File: src/rtl/updown_sched_pkg.sv
// Shared types and constants for the up/down burst sequencer.
// Arbitration mode is selected by UPDOWN_SCHED_FAIR_EN.
package updown_sched_pkg;

  typedef enum logic [1:0] {
    IDLE = 2'd0,
    RUN  = 2'd1,
    DONE = 2'd2
  } state_e;

  localparam logic DIR_UP = 1'b1;
  localparam logic DIR_DN = 1'b0;

  localparam int LEN_W_DEF  = 3;
  localparam int WRAP_W_DEF = 2;

endpackage

File: src/rtl/updown_sched_arb.sv
// rr_arb2: two-way arbiter, req/gnt bit 1 = up, bit 0 = down.
// UPDOWN_SCHED_FAIR_EN selects round-robin, else fixed up-first.
module rr_arb2
  import updown_sched_pkg::*;
(
  input  logic       clk,
  input  logic       rst,
  input  logic [1:0] req,
  input  logic       take,
  output logic [1:0] gnt
);

`ifdef UPDOWN_SCHED_FAIR_EN
  logic last;

  always_ff @(posedge clk or posedge rst) begin
    if (rst) begin
      last <= DIR_DN;
    end else if (take && (|req)) begin
      last <= gnt[1] ? DIR_UP : DIR_DN;
    end
  end

  always_comb begin
    gnt = 2'b00;
    unique case (req)
      2'b11:   gnt = (last == DIR_DN) ? 2'b10 : 2'b01;
      2'b10:   gnt = 2'b10;
      2'b01:   gnt = 2'b01;
      default: gnt = 2'b00;
    endcase
  end
`else
  logic unused_ok;
  assign unused_ok = ^{clk, rst, take};

  always_comb begin
    gnt = 2'b00;
    unique case (req)
      2'b11:   gnt = 2'b10;
      2'b10:   gnt = 2'b10;
      2'b01:   gnt = 2'b01;
      default: gnt = 2'b00;
    endcase
  end
`endif

endmodule

File: src/rtl/updown_sched.sv
// Burst sequencer driving count/inc of a bit3 up/down counter.
// Define UPDOWN_SCHED_FAIR_EN for round-robin tie breaking.
module updown_sched
  import updown_sched_pkg::*;
#(
  parameter int LEN_W  = LEN_W_DEF,
  parameter int WRAP_W = WRAP_W_DEF
) (
  input  logic              clk,
  input  logic              set,
  input  logic              req_up,
  input  logic [LEN_W-1:0]  len_up,
  input  logic              req_dn,
  input  logic [LEN_W-1:0]  len_dn,
  input  logic              abort,
  input  logic              cout,
  output logic              gnt_up,
  output logic              gnt_dn,
  output logic              count,
  output logic              inc,
  output logic              busy,
  output logic              done,
  output logic [WRAP_W-1:0] wrap_cnt
);

  localparam logic [LEN_W-1:0]  REM_ONE  = {{(LEN_W-1){1'b0}}, 1'b1};
  localparam logic [WRAP_W-1:0] WRAP_ONE = {{(WRAP_W-1){1'b0}}, 1'b1};
  localparam logic [WRAP_W-1:0] WRAP_MAX = '1;

  state_e           state;
  logic [LEN_W-1:0] rem;
  logic [1:0]       pick;
  logic             idle;

  assign idle = (state == IDLE);

  rr_arb2 u_arb (
    .clk  (clk),
    .rst  (set),
    .req  ({req_up, req_dn}),
    .take (idle),
    .gnt  (pick)
  );

  always_ff @(posedge clk or posedge set) begin
    if (set) begin
      state    <= IDLE;
      rem      <= '0;
      gnt_up   <= 1'b0;
      gnt_dn   <= 1'b0;
      count    <= 1'b0;
      inc      <= DIR_DN;
      busy     <= 1'b0;
      done     <= 1'b0;
      wrap_cnt <= '0;
    end else begin
      gnt_up <= 1'b0;
      gnt_dn <= 1'b0;
      done   <= 1'b0;
      unique case (state)
        IDLE: begin
          if (|pick) begin
            state    <= RUN;
            rem      <= pick[1] ? len_up : len_dn;
            inc      <= pick[1] ? DIR_UP : DIR_DN;
            wrap_cnt <= '0;
            gnt_up   <= pick[1];
            gnt_dn   <= pick[0];
            count    <= 1'b1;
            busy     <= 1'b1;
          end
        end
        RUN: begin
          // cout belongs to the step that ends at this edge
          if (count && cout && (wrap_cnt != WRAP_MAX)) begin
            wrap_cnt <= wrap_cnt + WRAP_ONE;
          end
          if ((rem == '0) || abort) begin
            state <= DONE;
            count <= 1'b0;
            done  <= 1'b1;
          end else begin
            rem <= rem - REM_ONE;
          end
        end
        DONE: begin
          state <= IDLE;
          busy  <= 1'b0;
        end
        default: begin
          state <= IDLE;
          count <= 1'b0;
          busy  <= 1'b0;
        end
      endcase
    end
  end

endmodule

File: config.mk
export PLATFORM = ihp-sg13g2
export DESIGN_NAME = updown_sched
export DESIGN_NICKNAME = d
export VERILOG_FILES = /design/src/rtl/updown_sched_pkg.sv /design/src/rtl/updown_sched_arb.sv /design/src/rtl/updown_sched.sv
export SDC_FILE = /design/constraint.sdc
export NUM_CORES = 1
export LEC_CHECK = 0
export BUFFER_PORTS_ARGS = -buffer_cell sg13g2_buf_2
export CAP_MARGIN = 20
export CORE_AREA = 18 18 81 84
export DETAILED_ROUTE_END_ITERATION = 12
export DIE_AREA = 0 0 99 102
export PLACE_DENSITY = 0.54
export SYNTH_ARGS = -nofsm -noshare
export SYNTH_HDL_FRONTEND = slang
export SYNTH_HIERARCHICAL = 1
export SYNTH_SLANG_ARGS = --single-unit
File: constraint.sdc
create_clock -name clk -period 3 [get_ports clk]
set_clock_uncertainty 0.2 [all_clocks]
set_input_delay 0.9 -clock clk [delete_from_list [all_inputs] [get_ports clk]]
set_output_delay 0.9 -clock clk [all_outputs]
set_load 0.005 [all_outputs]
==> metrics.txt, run 1 <==
# TYPE chip_impl_metric gauge
chip_impl_info{name="run_status",value="completed"} 1
chip_impl_metric{name="cts_num_sinks",unit=""} 13
chip_impl_metric{name="power.static_leakage",unit="uW"} 0.170
chip_impl_metric{name="n_antenna_cell",unit=""} 0
chip_impl_metric{name="clock_path_buffers",unit=""} 2
chip_impl_metric{name="synth_area_per_cell",unit="sq um"} 16.8
chip_impl_metric{name="synth-seq-cells",unit=""} 13
chip_impl_metric{name="wire_length_of_the_first_global_routing_pass",unit="um"} 3170
chip_impl_metric{name="maxSlewViolCount",unit=""} 0
chip_impl_metric{name="power.density_cell_area",unit="nW/um^2"} 433
chip_impl_metric{name="io_pins",unit=""} 20
chip_impl_metric{name="die_h",unit="um"} 102
chip_impl_metric{name="required",unit="ns"} 2.86
chip_impl_metric{name="critical_path_arrival",unit="ns"} 1.50
chip_impl_metric{name="power.net_switching",unit="uW"} 148
chip_impl_metric{name="count_of_inserted_tapcells",unit=""} 0
chip_impl_info{name="clock_tree.root_cell",value="sg13g2_buf_2"} 1
chip_impl_metric{name="synth.yosys.seq_area_share",unit="%"} 55.9
chip_impl_metric{name="initial_utilization",unit="%"} 28.4
chip_impl_metric{name="route.detailed.wl_per_inst",unit="um"} 20.9
chip_impl_metric{name="vdd.ir_drop.worst",unit="mV"} 1.76
chip_impl_metric{name="sequentialPowerShare",unit="%"} 62.9
chip_impl_metric{name="fillerInstances",unit=""} 277
chip_impl_info{name="cts_tree",value="built"} 1
chip_impl_info{name="postSynth.topFlopCell",value="sg13g2_dfrbpq_1"} 1
chip_impl_metric{name="die_area",unit="sq um"} 10100
chip_impl_metric{name="setup_viol_count_final",unit=""} 0
chip_impl_metric{name="period_needed",unit="ns"} 1.64
chip_impl_metric{name="synth_fp_nets",unit=""} 80
chip_impl_metric{name="power_frac_clock",unit="%"} 9.1
chip_impl_metric{name="placementRows",unit=""} 17
chip_impl_metric{name="drt-vias-per-instance",unit=""} 5.49
chip_impl_metric{name="drv_fanout",unit=""} 0
chip_impl_metric{name="num-nets-final",unit=""} 105
chip_impl_metric{name="preCtsSetupSlack",unit="ns"} 1.17
chip_impl_metric{name="drtIter0Drc",unit=""} 28
chip_impl_metric{name="routabilityCongestion",unit=""} 0.493
chip_impl_metric{name="grt_max_degree",unit=""} 9
chip_impl_metric{name="critical_path_peak_fanout",unit=""} 8
chip_impl_info{name="grt_setup_unrepaired",value="false"} 1
chip_impl_metric{name="antenna_found_initial",unit=""} 0
chip_impl_metric{name="cts_buffers",unit=""} 3
chip_impl_metric{name="syn_area",unit="sq um"} 1140
chip_impl_metric{name="netlist_instances",unit=""} 68
chip_impl_metric{name="hpwlAfterDp",unit="um"} 1600
chip_impl_metric{name="worst_slack",unit="ns"} 1.36
chip_impl_metric{name="total_routing_usage_reported_by_global_routing",unit="%"} 2.90
chip_impl_metric{name="fp.dieW",unit="um"} 99
chip_impl_metric{name="final_layout_size_suffix_gt1_share",unit="%"} 32.6
chip_impl_metric{name="drc",unit=""} 0
chip_impl_metric{name="quantity_of_gates_resized_following_cts",unit=""} 0
chip_impl_metric{name="timing.fmax",unit="MHz"} 610
chip_impl_metric{name="area_growth_syn_to_fin",unit="%"} 18.6
chip_impl_metric{name="worstSkewPairLatency",unit="ns"} 0.17
chip_impl_metric{name="fp.coreArea",unit="sq um"} 4010
chip_impl_metric{name="io_buffers",unit=""} 19
chip_impl_metric{name="yosys_warnings",unit=""} 4
chip_impl_metric{name="cts.hold.buffers_added",unit=""} 0
chip_impl_metric{name="clk_pin_slew",unit="ns"} 0.07
chip_impl_metric{name="worst_pin_slew",unit="ns"} 0.214
chip_impl_metric{name="postCtsSetupBuffers",unit=""} 0
chip_impl_info{name="min-delay-path-class",value="flop to flop"} 1
chip_impl_metric{name="num_vias",unit=""} 505
chip_impl_metric{name="timing.setup.tns",unit="ns"} 0
chip_impl_metric{name="totalPowerFinal",unit="uW"} 585
chip_impl_metric{name="global_route.overflow_total",unit=""} 0
chip_impl_metric{name="internal_portion_of_total_power",unit="uW"} 437
chip_impl_info{name="end_kind",value="flop"} 1
chip_impl_metric{name="max_cap_viols",unit=""} 0
chip_impl_metric{name="cell_variety_after_synth",unit=""} 21
chip_impl_metric{name="route.final.wire_length",unit="um"} 1920
chip_impl_info{name="final_cell_mix",value="22 x sg13g2_buf_2, 13 x sg13g2_dfrbpq_1, 11 x sg13g2_inv_1"} 1
chip_impl_metric{name="slew_headroom",unit="%"} 91.4
chip_impl_metric{name="via_count_of_the_first_global_routing_pass",unit=""} 542
chip_impl_metric{name="final_core_util",unit="%"} 33.7
chip_impl_info{name="layout.cells.most_common",value="sg13g2_buf_2"} 1
chip_impl_info{name="worst_setup_path_start_kind",value="primary input"} 1
chip_impl_metric{name="fin_hold_ws",unit="ns"} 0.0978
chip_impl_metric{name="drt_pass1_iterations",unit=""} 4
chip_impl_metric{name="htreeDepth",unit=""} 1
chip_impl_metric{name="timing_hold_violations_final",unit=""} 0
chip_impl_metric{name="ant_nets_after_route",unit=""} 0
chip_impl_metric{name="power.share.combinational",unit="%"} 28.0
chip_impl_info{name="critPathKind",value="primary input to flop"} 1
chip_impl_metric{name="portion_of_the_clock_cycle_consumed_by_the_worst_path_in_the_final_layout",unit="%"} 54.7
chip_impl_metric{name="swShare",unit="%"} 25.3
-- cell families (layout without fill, tap and decap cells) --
family                 after synthesis  after routing  share of synthesized area, %
AOI/OAI and AO/OA                   20             20                          17.8
buffers and inverters               11             35                          5.41
DFF                                 13             13                          55.9
and+or+nand+nor                     24             24                          20.9
-- final cells by class --
cell class              instances  area [sq um]  share of cell area, %
multi-input cells              44           441                   32.6
clock buffers                   3          27.2                   2.01
inverters                      10          54.4                   4.03
flip-flops and latches         13           637                   47.1
clock inverters                 1          5.44                  0.403
repair buffers                 21           187                   13.8
-- sequential cells by signal, summed over array words and instances, names as in the netlist --
register,flops
gnt_up,1
inc,1
count,1
wrap_cnt,2
state,2
busy,1
done,1
gnt_dn,1
rem,3
-- final timing paths --
kind,from,end,slack [ns],cells past startpoint
min,busy,busy,0.1,2
max reg2reg,state[0],wrap_cnt[1],1.90,4
max in group asynchronous,set,busy,1.48,3
max,req_up,rem[0],1.36,6
min reg2reg,busy,busy,0.1,2
min in group asynchronous,set,inc,0.84,2
-- per-stage QoR --
stage	cells	area, sq um
global placement	88	1320
finish	92	1350
global route	92	1350
CTS	92	1350
floorplan	68	1140
detailed placement	88	1320
-- power by group through the flow --
| stage | registers [uW] | logic [uW] | clock network (uW) |
|---|---|---|---|
| floorplan | 365 | 111 | 0 |
| global placement | 373 | 166 | 0 |
| detailed placement | 374 | 166 | 0 |
| CTS | 369 | 167 | 56.2 |
| global route | 375 | 189 | 63.2 |
| finish | 368 | 164 | 53.1 |
-- worst max-delay path, stage by stage --
cell             delay, ns
sg13g2_buf_2          0.06
sg13g2_buf_1          0.13
sg13g2_nor2_2         0.09
sg13g2_nor2b_2        0.06
sg13g2_a221oi_1       0.15
sg13g2_a21o_1         0.10
-- cell usage after synthesis, types with 2 or more instances --
| master | count | area share (%) |
|---|---|---|
| sg13g2_nor2b_1 | 3 | 2.4 |
| sg13g2_inv_1 | 10 | 4.8 |
| sg13g2_dfrbpq_1 | 13 | 56 |
| sg13g2_a22oi_1 | 2 | 1.9 |
| sg13g2_o21ai_1 | 9 | 7.2 |
| sg13g2_nand2b_1 | 4 | 3.2 |
| sg13g2_a21oi_1 | 5 | 4.0 |
| sg13g2_nor2_2 | 3 | 2.9 |
| sg13g2_nor2b_2 | 3 | 3.3 |
| sg13g2_nor2_1 | 3 | 1.9 |
| sg13g2_a21o_1 | 2 | 2.2 |
| sg13g2_nand2_1 | 2 | 1.3 |
-- layer usage --
layer,vias to the layer above,part of all wire [%],routed length [um],global-route usage [%]
Metal5,-,0,0,0
Metal1,285,-,-,-
Metal4,0,0.73,14,0
Metal2,214,54,1030,7.57
Metal3,6,46,877,4.35
Power figures use the tool's default switching activity.
==> inputs of run 2 (changes only) <==
--- a/config.mk
+++ b/config.mk
@@ -10,7 +10,7 @@
 export CORE_AREA = 18 18 81 84
 export DETAILED_ROUTE_END_ITERATION = 12
 export DIE_AREA = 0 0 99 102
-export PLACE_DENSITY = 0.54
+export PLACE_DENSITY = 0.56
 export SYNTH_ARGS = -nofsm -noshare
 export SYNTH_HDL_FRONTEND = slang
 export SYNTH_HIERARCHICAL = 1
==> constraint.sdc (replaced) <==
create_clock -name clk -period 1.3 [get_ports clk]
set_clock_uncertainty 0.2 [all_clocks]
set_input_delay 0.39 -clock clk [delete_from_list [all_inputs] [get_ports clk]]
set_output_delay 0.39 -clock clk [all_outputs]
set_load 0.005 [all_outputs]
==> metrics.txt, run 2 (synthesis gave the netlist of run 1 again) <==
# TYPE chip_impl_metric gauge
chip_impl_metric{name="global_route.overflow_total",unit=""} 0
chip_impl_metric{name="layoutNonFillerInstCount",unit=""} 92
chip_impl_metric{name="io_buffers",unit=""} 19
chip_impl_metric{name="area_growth_syn_to_fin",unit="%"} 20.1
chip_impl_metric{name="io_pins",unit=""} 20
chip_impl_metric{name="num_vias",unit=""} 504
chip_impl_metric{name="placementRows",unit=""} 17
chip_impl_metric{name="drt_pass1_iterations",unit=""} 4
chip_impl_metric{name="n_antenna_cell",unit=""} 0
chip_impl_metric{name="route.detailed.wl_per_inst",unit="um"} 21.1
chip_impl_metric{name="clock_path_buffers",unit=""} 2
chip_impl_metric{name="timing_hold_violations_final",unit=""} 0
chip_impl_metric{name="cts_buffers",unit=""} 3
chip_impl_info{name="layout.cells.most_common",value="sg13g2_buf_2"} 1
chip_impl_metric{name="routedLengthmetal2",unit="um"} 1010
chip_impl_info{name="clock_tree.root_cell",value="sg13g2_buf_2"} 1
chip_impl_info{name="end_kind",value="flop"} 1
chip_impl_metric{name="cts_num_sinks",unit=""} 13
chip_impl_metric{name="vdd.ir_drop.worst",unit="mV"} 4.81
chip_impl_metric{name="timing.critical_path.buf_inv",unit=""} 0
chip_impl_info{name="crit_slowest_cell",value="sg13g2_dfrbpq_1"} 1
chip_impl_info{name="worst_r2r_startpoint",value="state[0]"} 1
chip_impl_metric{name="antenna_found_initial",unit=""} 0
chip_impl_info{name="cp-startpoint",value="state[0]"} 1
chip_impl_metric{name="worstSkewPairLatency",unit="ns"} 0.17
chip_impl_info{name="highest_layer",value="Metal4"} 1
chip_impl_metric{name="wire_length_of_the_first_global_routing_pass",unit="um"} 3410
chip_impl_metric{name="worst_slack",unit="ns"} 0.182
chip_impl_metric{name="fp.coreArea",unit="sq um"} 4010
chip_impl_metric{name="worst_pin_slew",unit="ns"} 0.169
chip_impl_metric{name="quantity_of_gates_resized_following_cts",unit=""} 0
chip_impl_metric{name="critical_path.max_stage_delay",unit="ns"} 0.27
chip_impl_metric{name="ant_nets_after_route",unit=""} 0
chip_impl_metric{name="routabilityCongestion",unit=""} 0.476
chip_impl_metric{name="metal3_routed_wl",unit="um"} 927
chip_impl_info{name="worst_setup_path_start_kind",value="flop"} 1
chip_impl_metric{name="clk_pin_slew",unit="ns"} 0.07
chip_impl_metric{name="fp.dieW",unit="um"} 99
chip_impl_info{name="hold_path.startpoint",value="busy"} 1
chip_impl_metric{name="drtIter0Drc",unit=""} 58
chip_impl_metric{name="metal4_length",unit="um"} 10
chip_impl_metric{name="maxSlewViolCount",unit=""} 0
chip_impl_metric{name="slew_headroom",unit="%"} 93.3
chip_impl_info{name="run_status",value="completed"} 1
chip_impl_metric{name="drc",unit=""} 0
chip_impl_metric{name="htreeDepth",unit=""} 1
chip_impl_info{name="top_regs",value="rem x3, state x2, wrap_cnt x2"} 1
chip_impl_info{name="registers.top_by_ff_count",value="rem"} 1
chip_impl_metric{name="num-nets-final",unit=""} 105
chip_impl_metric{name="cts.hold.buffers_added",unit=""} 0
chip_impl_metric{name="preCtsSetupSlack",unit="ns"} 0.0365
chip_impl_metric{name="route.final.wire_length",unit="um"} 1950
chip_impl_info{name="timing.critical_path.max_delay_family",value="simple AND/OR/NAND/NOR gates"} 1
chip_impl_metric{name="postCtsSetupBuffers",unit=""} 0
chip_impl_metric{name="timing.fmax",unit="MHz"} 894
chip_impl_metric{name="drv_fanout",unit=""} 0
chip_impl_metric{name="power.density_cell_area",unit="nW/um^2"} 989
chip_impl_metric{name="via_count_of_the_first_global_routing_pass",unit=""} 554
chip_impl_metric{name="critical_path_arrival",unit="ns"} 0.97
chip_impl_metric{name="required",unit="ns"} 1.15
chip_impl_metric{name="hpwlAfterDp",unit="um"} 1600
chip_impl_metric{name="portion_of_the_clock_cycle_consumed_by_the_worst_path_in_the_final_layout",unit="%"} 86.0
chip_impl_metric{name="timing.setup.tns",unit="ns"} 0
chip_impl_metric{name="total_routing_usage_reported_by_global_routing",unit="%"} 3.09
chip_impl_metric{name="final_layout_size_suffix_gt1_share",unit="%"} 33.7
chip_impl_metric{name="totalPowerFinal",unit="uW"} 1350
chip_impl_info{name="final_cell_mix",value="22 x sg13g2_buf_2, 13 x sg13g2_dfrbpq_1, 11 x sg13g2_inv_1"} 1
chip_impl_metric{name="initial_utilization",unit="%"} 28.4
chip_impl_metric{name="drt-vias-per-instance",unit=""} 5.48
chip_impl_metric{name="fin_hold_ws",unit="ns"} 0.109
chip_impl_info{name="grt_setup_unrepaired",value="false"} 1
chip_impl_metric{name="die_area",unit="sq um"} 10100
chip_impl_info{name="critPathKind",value="flop to flop"} 1
chip_impl_metric{name="count_of_inserted_tapcells",unit=""} 0
chip_impl_metric{name="max_cap_viols",unit=""} 0
chip_impl_metric{name="grt_max_degree",unit=""} 9
chip_impl_info{name="min-delay-path-class",value="flop to flop"} 1
chip_impl_metric{name="setup_viol_count_final",unit=""} 0
chip_impl_metric{name="largest_reg_flops",unit=""} 3
chip_impl_info{name="cts_tree",value="built"} 1
chip_impl_info{name="cell_breakdown_of_the_critical_path",value="nor2b_2 -> nand3_1 -> or2_1 -> a21oi_1"} 1
chip_impl_metric{name="dpl.cell_count",unit=""} 88
chip_impl_metric{name="fillerInstances",unit=""} 268
chip_impl_metric{name="die_h",unit="um"} 102
chip_impl_metric{name="power.static_leakage",unit="uW"} 0.171
chip_impl_metric{name="period_needed",unit="ns"} 1.12
chip_impl_metric{name="critical_path_peak_fanout",unit=""} 6
## run 2: cell type report
cell class	instances	area, sq um	share of cell area [%]
clock inverter	1	5.44	0.398
inverter	10	54.4	3.98
clock buffer	3	27.2	1.99
sequential	13	637	46.6
multi-input combinational	44	441	32.2
timing repair buffer	21	203	14.9
## run 2: per-layer routing
metal | GRT usage, % | up-vias
Metal4 | 0 | 0
Metal5 | 0 | -
Metal3 | 4.98 | 2
Metal1 | - | 284
Metal2 | 7.62 | 218
## run 2: worst reg2reg max path, stage by stage, from the launching register on
cell and delay, ns:
sg13g2_dfrbpq_1 0.27, sg13g2_nor2b_2 0.18, sg13g2_nand3_1 0.14, sg13g2_or2_1 0.13, sg13g2_a21oi_1 0.07
## run 2: where the power goes
group / internal, uW / total [uW] / switching (uW)
clock network: 48.7 / 126 / 77.4
logic: 201 / 376 / 176
registers: 761 / 850 / 89.2
total: 1010 / 1350 / 342
## run 2: path summary, 6_finish.rpt
check / endpoint / cells past startpoint / slack (ns)
max: wrap_cnt[1] / 4 / 0.18
min: busy / 2 / 0.11
max reg2reg: wrap_cnt[1] / 4 / 0.18
min reg2reg: busy / 2 / 0.11
max in group asynchronous: busy / 3 / 0.43
min in group asynchronous: rem[1] / 2 / 0.35
## run 2: through the flow
stage               instance area [sq um]  util (%)
floorplan                            1140         -
global placement                     1340      33.3
detailed placement                   1340      33.3
CTS                                  1370      34.1
global route                         1370      34.1
finish                               1370      34.1
==> inputs of run 3 (changes only) <==
--- a/config.mk
+++ b/config.mk
@@ -8,6 +8,7 @@
 export BUFFER_PORTS_ARGS = -buffer_cell sg13g2_buf_2
 export CAP_MARGIN = 20
 export CORE_AREA = 18 18 81 84
+export CTS_BUF_LIST = sg13g2_buf_8
 export DETAILED_ROUTE_END_ITERATION = 12
 export DIE_AREA = 0 0 99 102
 export PLACE_DENSITY = 0.56
==> metrics.txt, run 3 (synthesis gave the netlist of run 1 again) <==
# TYPE chip_impl_metric gauge
chip_impl_info{name="run_status",value="completed"} 1
chip_impl_metric{name="maxSlewViolCount",unit=""} 0
chip_impl_metric{name="grt_max_degree",unit=""} 9
chip_impl_metric{name="final_layout_size_suffix_gt1_share",unit="%"} 33.7
chip_impl_metric{name="total_routing_usage_reported_by_global_routing",unit="%"} 3.05
chip_impl_metric{name="quantity_of_gates_resized_following_cts",unit=""} 0
chip_impl_metric{name="routedLengthmetal2",unit="um"} 991
chip_impl_metric{name="sequentialPowerShare",unit="%"} 57.3
chip_impl_metric{name="dpl.cell_count",unit=""} 88
chip_impl_metric{name="max_cap_viols",unit=""} 0
chip_impl_metric{name="clock_path_buffers",unit=""} 2
chip_impl_metric{name="vdd.ir_drop.worst",unit="mV"} 4.79
chip_impl_metric{name="layoutNonFillerInstCount",unit=""} 92
chip_impl_metric{name="fp.coreArea",unit="sq um"} 4010
chip_impl_info{name="registers.top_by_ff_count",value="rem"} 1
chip_impl_info{name="highest_layer",value="Metal4"} 1
chip_impl_info{name="worst_setup_path_start_kind",value="primary input"} 1
chip_impl_metric{name="timing.fmax",unit="MHz"} 892
chip_impl_metric{name="power.share.combinational",unit="%"} 25.2
chip_impl_metric{name="routabilityCongestion",unit=""} 0.476
chip_impl_metric{name="power.density_cell_area",unit="nW/um^2"} 1060
chip_impl_metric{name="cts_buffers",unit=""} 3
chip_impl_metric{name="drt-vias-per-instance",unit=""} 5.49
chip_impl_metric{name="internal_portion_of_total_power",unit="uW"} 1140
chip_impl_metric{name="route.final.wire_length",unit="um"} 1930
chip_impl_metric{name="portion_of_the_clock_cycle_consumed_by_the_worst_path_in_the_final_layout",unit="%"} 86.2
chip_impl_info{name="top_regs",value="rem x3, state x2, wrap_cnt x2"} 1
chip_impl_info{name="grt_setup_unrepaired",value="false"} 1
chip_impl_metric{name="drtIter0Drc",unit=""} 73
chip_impl_metric{name="largest_reg_flops",unit=""} 3
chip_impl_metric{name="antenna_found_initial",unit=""} 0
chip_impl_metric{name="io_buffers",unit=""} 19
chip_impl_metric{name="n_antenna_cell",unit=""} 0
chip_impl_metric{name="timing.reg2reg.worst_path_depth",unit=""} 4
chip_impl_metric{name="io_pins",unit=""} 20
chip_impl_metric{name="cts_num_sinks",unit=""} 13
chip_impl_metric{name="die_h",unit="um"} 102
chip_impl_metric{name="setup_viol_count_final",unit=""} 0
chip_impl_metric{name="drt_pass1_iterations",unit=""} 4
chip_impl_metric{name="drc",unit=""} 0
chip_impl_metric{name="worstSkewPairLatency",unit="ns"} 0.13
chip_impl_metric{name="fp.dieW",unit="um"} 99
chip_impl_metric{name="multiInputGateArea",unit="sq um"} 441
chip_impl_info{name="min-delay-path-class",value="flop to flop"} 1
chip_impl_metric{name="num_vias",unit=""} 505
chip_impl_metric{name="critical_path_peak_fanout",unit=""} 7
chip_impl_metric{name="postCtsSetupBuffers",unit=""} 0
chip_impl_metric{name="placementRows",unit=""} 17
chip_impl_metric{name="critical_path_arrival",unit="ns"} 0.93
chip_impl_metric{name="metal4_length",unit="um"} 6
chip_impl_metric{name="clk_pin_slew",unit="ns"} 0.03
chip_impl_metric{name="power_frac_clock",unit="%"} 17.5
chip_impl_info{name="worst_r2r_startpoint",value="state[0]"} 1
chip_impl_metric{name="fillerInstances",unit=""} 269
chip_impl_info{name="cts_tree",value="built"} 1
chip_impl_metric{name="ant_nets_after_route",unit=""} 0
chip_impl_metric{name="route.detailed.wl_per_inst",unit="um"} 20.9
chip_impl_metric{name="timing.setup.tns",unit="ns"} 0
chip_impl_metric{name="timing_hold_violations_final",unit=""} 0
chip_impl_metric{name="cts.hold.buffers_added",unit=""} 0
chip_impl_metric{name="final_core_util",unit="%"} 35.2
chip_impl_metric{name="die_area",unit="sq um"} 10100
chip_impl_metric{name="slew_headroom",unit="%"} 93.1
chip_impl_info{name="critPathKind",value="primary input to flop"} 1
chip_impl_metric{name="global_route.overflow_total",unit=""} 0
chip_impl_info{name="hold_path.startpoint",value="busy"} 1
chip_impl_metric{name="wire_length_of_the_first_global_routing_pass",unit="um"} 3390
chip_impl_metric{name="power.net_switching",unit="uW"} 355
chip_impl_info{name="layout.cells.most_common",value="sg13g2_buf_2"} 1
chip_impl_metric{name="swShare",unit="%"} 23.7
chip_impl_metric{name="preCtsSetupSlack",unit="ns"} 0.0365
chip_impl_info{name="final_cell_mix",value="19 x sg13g2_buf_2, 13 x sg13g2_dfrbpq_1, 11 x sg13g2_inv_1"} 1
chip_impl_metric{name="worst_pin_slew",unit="ns"} 0.172
chip_impl_metric{name="period_needed",unit="ns"} 1.12
chip_impl_metric{name="count_of_inserted_tapcells",unit=""} 0
chip_impl_metric{name="required",unit="ns"} 1.11
chip_impl_metric{name="worst_hold_path.num_cells",unit=""} 2
chip_impl_metric{name="worst_slack",unit="ns"} 0.179
chip_impl_metric{name="hpwlAfterDp",unit="um"} 1600
chip_impl_metric{name="via_count_of_the_first_global_routing_pass",unit=""} 563
chip_impl_metric{name="area_growth_syn_to_fin",unit="%"} 23.9
chip_impl_metric{name="setup.reg_to_reg.worst_slack",unit="ns"} 0.20
chip_impl_metric{name="area.sequential",unit="sq um"} 637
chip_impl_info{name="regToRegEndpoint",value="wrap_cnt[1]"} 1
chip_impl_info{name="end_kind",value="flop"} 1
chip_impl_info{name="holdPathEnd",value="busy"} 1
chip_impl_metric{name="power.static_leakage",unit="uW"} 0.169
chip_impl_metric{name="metal3_routed_wl",unit="um"} 929
chip_impl_info{name="clock_tree.root_cell",value="sg13g2_buf_8"} 1
chip_impl_metric{name="num-nets-final",unit=""} 105
chip_impl_metric{name="initial_utilization",unit="%"} 28.4
chip_impl_metric{name="htreeDepth",unit=""} 1
chip_impl_metric{name="drv_fanout",unit=""} 0
[run 3: cell count changes in the layout (fill, tap and decap cells not counted)]
cell,previous run,this run
sg13g2_buf_8,1,4
sg13g2_buf_2,22,19
[run 3: worst max path at each step]
stage / start / to / slack [ns]
after detailed placement: req_up / rem[0] / 0.04
final: req_up / rem[0] / 0.18
after floorplan: req_up / rem[0] / 0.13
after global placement: req_up / rem[0] / 0.05
after global routing: state[0] / wrap_cnt[1] / 0.09
after CTS: req_up / rem[0] / 0.17
[run 3: routing by layer]
layer	global-route usage (%)	vias up
Metal2	7.29	217
Metal4	0	0
Metal3	5.09	2
Metal1	-	286
Metal5	0	-
[run 3: worst max-delay path, cell delays in order]
cell and delay [ns]:
sg13g2_buf_2 0.09, sg13g2_nor2b_2 0.09, sg13g2_nor2_2 0.05, sg13g2_nor2b_2 0.10, sg13g2_a221oi_1 0.09, sg13g2_a21o_1 0.12
[run 3: through the flow]
stage / instance area, sq um / hold WS (ns) / total power, uW
2_1_floorplan: 1140 / 0.0766 / 1100
3_3_place_gp: 1340 / 0.0893 / 1250
3_5_place_dp: 1340 / 0.0890 / 1250
4_1_cts: 1410 / 0.0976 / 1510
5_1_grt: 1410 / 0.128 / 1610
6_report: 1410 / 0.0969 / 1500
[run 3: area by class of cell]
| class | count | share of cell area, % |
|---|---|---|
| clock buffer | 3 | 5.01 |
| sequential | 13 | 45.1 |
| multi-input combinational | 44 | 31.2 |
| clock inverter | 1 | 0.386 |
| inverter | 10 | 3.86 |
| timing repair buffer | 21 | 14.4 |
[run 3: power by group through the flow]
stage / logic [uW] / clock network, uW / registers [uW]
after floorplan: 257 / 0 / 843
after global placement: 386 / 0 / 863
after detailed placement: 384 / 0 / 863
after CTS: 385 / 268 / 859
after global routing: 446 / 283 / 878
final: 376 / 262 / 857
